[src/rtl/mmu_req_clk_bridge.sv]
// Bridges a transition-signalled (self-timed) request channel into the clk domain
// through a 2-entry FIFO feeding the TLB lookup valid/ready interface.
module mmu_req_clk_bridge #(
    parameter int ADDR_W      = 32,
    parameter int SYNC_STAGES = 2
) (
    input  logic              clk,
    input  logic              rst,
    input  logic              i_drive,
    input  logic [ADDR_W-1:0] i_vaddr,
    output logic              o_free,
    output logic              o_pmt,
    output logic              o_valid,
    input  logic              i_ready,
    output logic [ADDR_W-1:0] o_vaddr,
    output logic [7:0]        o_tok_cnt
);

    typedef enum logic {
        ST_WAIT  = 1'b0,
        ST_BLOCK = 1'b1
    } state_t;

    state_t              r_state;
    state_t              w_state_nxt;
    logic [SYNC_STAGES-1:0] r_sync;
    logic                r_seen;
    logic                r_wr_ptr;
    logic                r_rd_ptr;
    logic [1:0]          r_count;
    logic [1:0]          w_count_nxt;
    logic                r_free;
    logic                r_pmt;
    logic [7:0]          r_tok_cnt;
    logic [ADDR_W-1:0]   r_mem [2];

    logic                w_drv_s;
    logic                w_pending;
    logic                w_room;
    logic                w_push;
    logic                w_pop;

    assign w_drv_s   = r_sync[SYNC_STAGES-1];
    assign w_pending = (w_drv_s != r_seen);
    // Room is judged on the registered count only: a same-edge pop never frees a slot.
    assign w_room    = (r_count != 2'd2);
    assign w_pop     = o_valid && i_ready;

    assign o_valid   = (r_count != 2'd0);
    assign o_vaddr   = r_mem[r_rd_ptr];
    assign o_free    = r_free;
    assign o_pmt     = r_pmt;
    assign o_tok_cnt = r_tok_cnt;

    // NOTE: every sequential block uses non-blocking assignments so all flops
    // sample the pre-edge values of each other, independent of block ordering.
    always_ff @(posedge clk) begin
        if (rst) begin
            r_sync <= '0;
        end else begin
            r_sync <= {r_sync[SYNC_STAGES-2:0], i_drive};
        end
    end

    // NOTE: defaults are assigned first so every path drives every output and no
    // latch is inferred.
    always_comb begin
        w_state_nxt = r_state;
        w_push      = 1'b0;
        case (r_state)
            ST_WAIT: begin
                if (w_pending) begin
                    if (w_room) begin
                        w_push = 1'b1;
                    end else begin
                        w_state_nxt = ST_BLOCK;
                    end
                end
            end
            ST_BLOCK: begin
                if (w_room) begin
                    w_push      = w_pending;
                    w_state_nxt = ST_WAIT;
                end
            end
            default: w_state_nxt = ST_WAIT;
        endcase
        w_count_nxt = r_count + 2'(w_push) - 2'(w_pop);
    end

    always_ff @(posedge clk) begin
        if (rst) begin
            r_state   <= ST_WAIT;
            r_seen    <= 1'b0;
            r_wr_ptr  <= 1'b0;
            r_rd_ptr  <= 1'b0;
            r_count   <= 2'd0;
            r_free    <= 1'b0;
            r_pmt     <= 1'b1;
            r_tok_cnt <= 8'd0;
        end else begin
            r_state <= w_state_nxt;
            r_count <= w_count_nxt;
            r_pmt   <= (w_count_nxt != 2'd2) && (w_state_nxt != ST_BLOCK);
            if (w_push) begin
                r_seen   <= w_drv_s;
                r_wr_ptr <= ~r_wr_ptr;
                r_free   <= ~r_free;
                if (r_tok_cnt != 8'hFF) begin
                    r_tok_cnt <= r_tok_cnt + 8'd1;
                end
            end
            if (w_pop) begin
                r_rd_ptr <= ~r_rd_ptr;
            end
        end
    end

    // NOTE: the storage array is deliberately not reset; the count guards every read.
    always_ff @(posedge clk) begin
        if (w_push) begin
            r_mem[r_wr_ptr] <= i_vaddr;
        end
    end

endmodule

[config.mk]
export PLATFORM = ihp-sg13g2
export DESIGN_NAME = mmu_req_clk_bridge
export DESIGN_NICKNAME = d
export VERILOG_FILES = /design/src/rtl/mmu_req_clk_bridge.sv
export SDC_FILE = /design/constraint.sdc
export NUM_CORES = 1
export LEC_CHECK = 0
export ABC_CLOCK_PERIOD_IN_PS = 1100
export BUFFER_PORTS_ARGS = -buffer_cell sg13g2_buf_2
export CAP_MARGIN = 25
export CORE_ASPECT_RATIO = 1.2
export CORE_MARGIN = 25
export CORE_UTILIZATION = 46
export CTS_CLUSTER_SIZE = 8
export DETAILED_ROUTE_END_ITERATION = 16
export HOLD_SLACK_MARGIN = 0.15
export PLACE_DENSITY = 0.73
export SKIP_CTS_REPAIR_TIMING = 1
export SYNTH_ARGS = -nofsm -noshare
export SYNTH_HDL_FRONTEND = slang
export SYNTH_SLANG_ARGS = --single-unit
[constraint.sdc]
create_clock -name clk -period 1.1 [get_ports clk]
set_input_delay 0.11 -clock clk [delete_from_list [all_inputs] [get_ports clk]]
set_output_delay 0.11 -clock clk [all_outputs]
set_load 0.01 [all_outputs]
* Word level (Yosys, flattened, before mapping) *
Memories as Yosys holds them, arrays and structs flattened. A register that Yosys moved wholly into a read port is not among the register bits.
Cells that the tools add are included.

word-level totals
  register bits = 18
  RAM bits = 64
  bits of input ports = 36
  output and inout port bits = 43
  word-level logic and storage cells = 37
  memories kept = 1

memories
  name   words  bits a word  rd ports  clocked after memory_dff  write ports  line  source
  r_mem  2      32           1         1                         1            35    logic [ADDR_W-1:0] r_mem [2];

cells by class
  $add $sub $neg = 3
  eq/ne operators = 4
  muxes and demuxes = 11
  bitwise logic cells = 5
  reduce and logical (&&, ||, !) cells = 4

operators with widths
  operator               number
  $mux W1                9
  $add A8 B1 Y8 const B  1
  $ne A8 B8 Y1 const B   1
  $not A1 Y1             5
  $ne A2 B2 Y1 const B   2
  $pmux W1 S2            2
  $add A2 B1 Y2          1
  $logic_and A1 B1 Y1    2
  $reduce_and A2 Y1      1
  $reduce_bool A2 Y1     1
  $sub A2 B1 Y2          1
  $ne A1 B1 Y1           1

* Depth between registers and ports, before layout *
  depth after elaboration = 8
  mapped depth = 5
  mapped depth without buffers = 4

* Least setup slack after synthesis *
Ideal clock, no wire load.

  path type = flip-flop to flip-flop
  start point = register r_seen
  end point = register r_tok_cnt[6] (netlist: o_tok_cnt[6])
  data arrival time = 0.911 ns
  data required time = 0.962 ns
  setup slack = 0.051 ns
  cell stages (with the launch flop) = 6
  buffers on the path = 1
  cell sequence = dfrbpq_1 -> xor2_1 -> and4_1 -> buf_8 -> nand3_1 -> a221oi_1

between the ends
  word-level cells in the longest chain between the ends = 4
  elaborated cells between the ends (all ways) = 5
  classes of those cells = eq/ne (1); mux (3); reduce/logical (1)

RTL lines
  what                           line    source
  from (decl)                    27      logic r_seen;
  from (signal assigned)         106     r_seen <= w_drv_s;
  $ne A1 B1 Y1 *                 44      assign w_pending = (w_drv_s != r_seen);
  $mux W1 (on tied branches)     81, 72
  $pmux W1 S2 *                  70      case (r_state)
  $reduce_and A2 Y1 (no line) *  --
  to (signal assigned)           110     r_tok_cnt <= r_tok_cnt + 8'd1;
  to (decl)                      34      logic [7:0] r_tok_cnt;

Every way passes the cells marked *; elsewhere a longest branch is shown, timed or not.
A chain may end at the register's enable or synchronous reset.

==> results.yml <==
status:
  status: "finished with violations"
  violations: "max-fanout violations"
critical_path:
  critical_path.max_fanout: 8
  path_class: "reg -> out"
  timing.rr.end: "r_mem[0][6]$_DFFE_PP_"
  cp_cell_sequence: "buf_8, buf_16, mux2_1, buf_2"
  path_buf_inv: 3
  ff2ff_setup_slack_ns: 0.09
  crit_end: "o_vaddr[13]"
  reg2reg_from: "r_seen$_SDFFE_PP0P_"
  cp.depth: 4
  required_ns: 0.99
  r2r_cells: 5
  slowest_delay_ns: 0.20
  cpLargestDelayFamily: "buffers and inverters"
  start_kind: "flop"
  worstSetupEndpointType: "primary output"
  crit_slowest_cell: "dfrbpq_2"
  cp.arrival_ns: 0.97
sta:
  final-setup-viol-count: 0
  rsz0062_at_grt: "true"
  period_share_pct: 98.1
  fmax_mhz: 927
  whs_ns: 0.282
  final-hold-violation-count: 0
  worst_slew_margin_rel_pct: 92.5
  slew_violations: 0
  fin_skew_ns: 0.00433
  drv_fanout: 1
  fin_crit_ns: 1.08
  tightest_slew_ns: 0.188
global_routing:
  track_usage_pct: 5.54
  grt_pass1_vias: 2668
  grt_first_pass_wirelength_um: 17900
  antenna_found_initial: 0
  grt_max_degree: 17
  grt_overflow: 0
logic_synthesis:
  syn_area_per_cell_um2: 25.0
  synth_area_leaders: "dfrbpq_1, mux2_1, a21oi_1"
  synth_comb_area_leader: "multiplexers"
  synth.area.mux_share_pct: 25.9
  yosys_warnings: 1
  syn_area_mm2: 0.00672
  synthCells: 269
  ys_seq_area_share_pct: 60.5
  synth_xor_area_share_pct: 1.08
  yosysUniqueCellTypes: 29
  yosys.area.top_type_share_pct: 60.5
  synth_largest_area_cell: "dfrbpq_1"
  synth-simple-area-share_pct: 6.29
  synth_compound_area_share_pct: 2.70
  synth-seq-cells: 83
cells_and_area:
  final_cell_mix: "mux2_1, tiehi, dfrbpq_1"
  syn_to_final_growth_pct: 38.8
  antenna-diode-count: 0
  final_common_cell: "mux2_1"
  drive_gt1_share_pct: 22.5
  final_nets: 535
  nFillCells: 633
floorplan:
  fp.dieW_um: 160
  tap_cells: 0
  io_pins: 79
  die_area_mm2: 0.0292
  core_area_mm2: 0.0141
  die_y_um: 182
  rows: 34
  start_util_pct: 47.8
route:
  drt_iter0_drc: 97
  first_pass_iters: 4
  viasPerCell: 5.06
  drc: 0
  postRouteAntennaNets: 0
  vias: 2580
  wl_per_cell_um: 23.9
  drt_wl_total_um: 12200
placed_design:
  numPortBuffers: 78
  dp_hpwl_um: 9080
  gp_congestion: 0.542
power:
  total_power_w: 0.00870
  p_per_area_mw_per_mm2: 933
  leakagePower_nw: 375
  vdd_ir_drop_max_mv: 15.2
clocking:
  cts_tree: "built"
  insertion_delay_ns: 0.33
  clk_pin_slew_worst_paths_ns: 0.03
  cts.path.max_buffers: 2
  h-tree-depth: 4
  cts.sinks: 83
  numCtsBuffers: 17
  cts_root_buf: "buf_4"
flow_run:
  cap_violations: 0
min_path:
  hold_path.class: "reg -> reg"
per-layer routing:
metal   GRT usage (%)  vias to the layer above  routed length, um
Metal1              -                     1407                  -
Metal2           14.0                     1148               6860
Metal3           8.79                       25               5210
Metal4              0                        0                108
Metal5              0                        -                  0
state kept, by name, indices dropped and copies added, names as in the netlist, 2 cells and up, named ones only:
register / flops
r_sync: 2
r_mem: 64
r_count: 2
o_tok_cnt: 8
Yosys cell counts, drive strengths merged:
library cell and count:
buf 14, and2 2, inv 6, a21o 1, nand3 4, nand2 8, and3 1, tiehi 1
a221oi 1, and4 3, nand4 2, xnor2 3, nor2b 6, nor2 8, xor2 2, a21oi 12
or3 1, mux2 96, dfrbpq 83, nor3 7, or2 2, o21ai 5, nand2b 1
cell families after synthesis:
family | after synthesis
flip-flops | 83
other | 1
XOR/XNOR | 5
AND/OR/NAND/NOR | 45
buffers and inverters | 20
multiplexers | 96
AO/OA/AOI/OAI | 19
cell type report:
cell class / instances / area (um2) / share of cell area, %
Timing Repair Buffer: 143 / 1740 / 18.7
Clock inverter: 13 / 70.8 / 0.759
Clock buffer: 17 / 392 / 4.20
Multi-Input combinational cell: 165 / 2420 / 26.0
Tie cell: 83 / 602 / 6.46
Inverter: 6 / 32.7 / 0.350
Sequential cell: 83 / 4070 / 43.6
worst register-to-register path: stages (launching register included):
cell	delay [ns]
dfrbpq_1	0.20
xnor2_1	0.15
nor3_2	0.13
buf_4	0.15
buf_8	0.10
mux2_1	0.16
metrics by stage:
| stage | setup slack (ns) | utilization, % | instance area (um2) | std cells | setup TNS, ns |
|---|---|---|---|---|---|
| 2_1_floorplan | 0.0510 | - | 7320 | 351 | 0 |
| 3_3_place_gp | 0.0954 | 57.6 | 8100 | 439 | 0 |
| 3_5_place_dp | 0.0693 | 57.6 | 8100 | 439 | 0 |
| 4_1_cts | -0.134 | 60.8 | 8560 | 469 | -2.51 |
| 5_1_grt | -0.0571 | 66.3 | 9330 | 510 | -0.919 |
| 6_report | 0.0213 | 66.3 | 9330 | 510 | 0 |
how the worst min path moves through the flow:
stage | from | depth (start not counted) | to
finish | r_sync[0]$_SDFF_PP0_ | 1 | r_sync[1]$_SDFF_PP0_
global route | rst | 3 | r_count[1]$_SDFF_PP0_
CTS | i_drive | 2 | r_sync[0]$_SDFF_PP0_
detailed placement | i_drive | 2 | r_sync[0]$_SDFF_PP0_
global placement | i_drive | 2 | r_sync[0]$_SDFF_PP0_
floorplan | i_drive | 1 | r_sync[0]$_SDFF_PP0_
where the power goes:
group | total (W) | internal [W] | switching [W]
clock | 0.00193 | 0.00113 | 0.000797
sequential | 0.00536 | 0.00511 | 0.000259
combinational | 0.00141 | 0.000908 | 0.000503
Note: power is estimated with default switching activity, not from simulation.
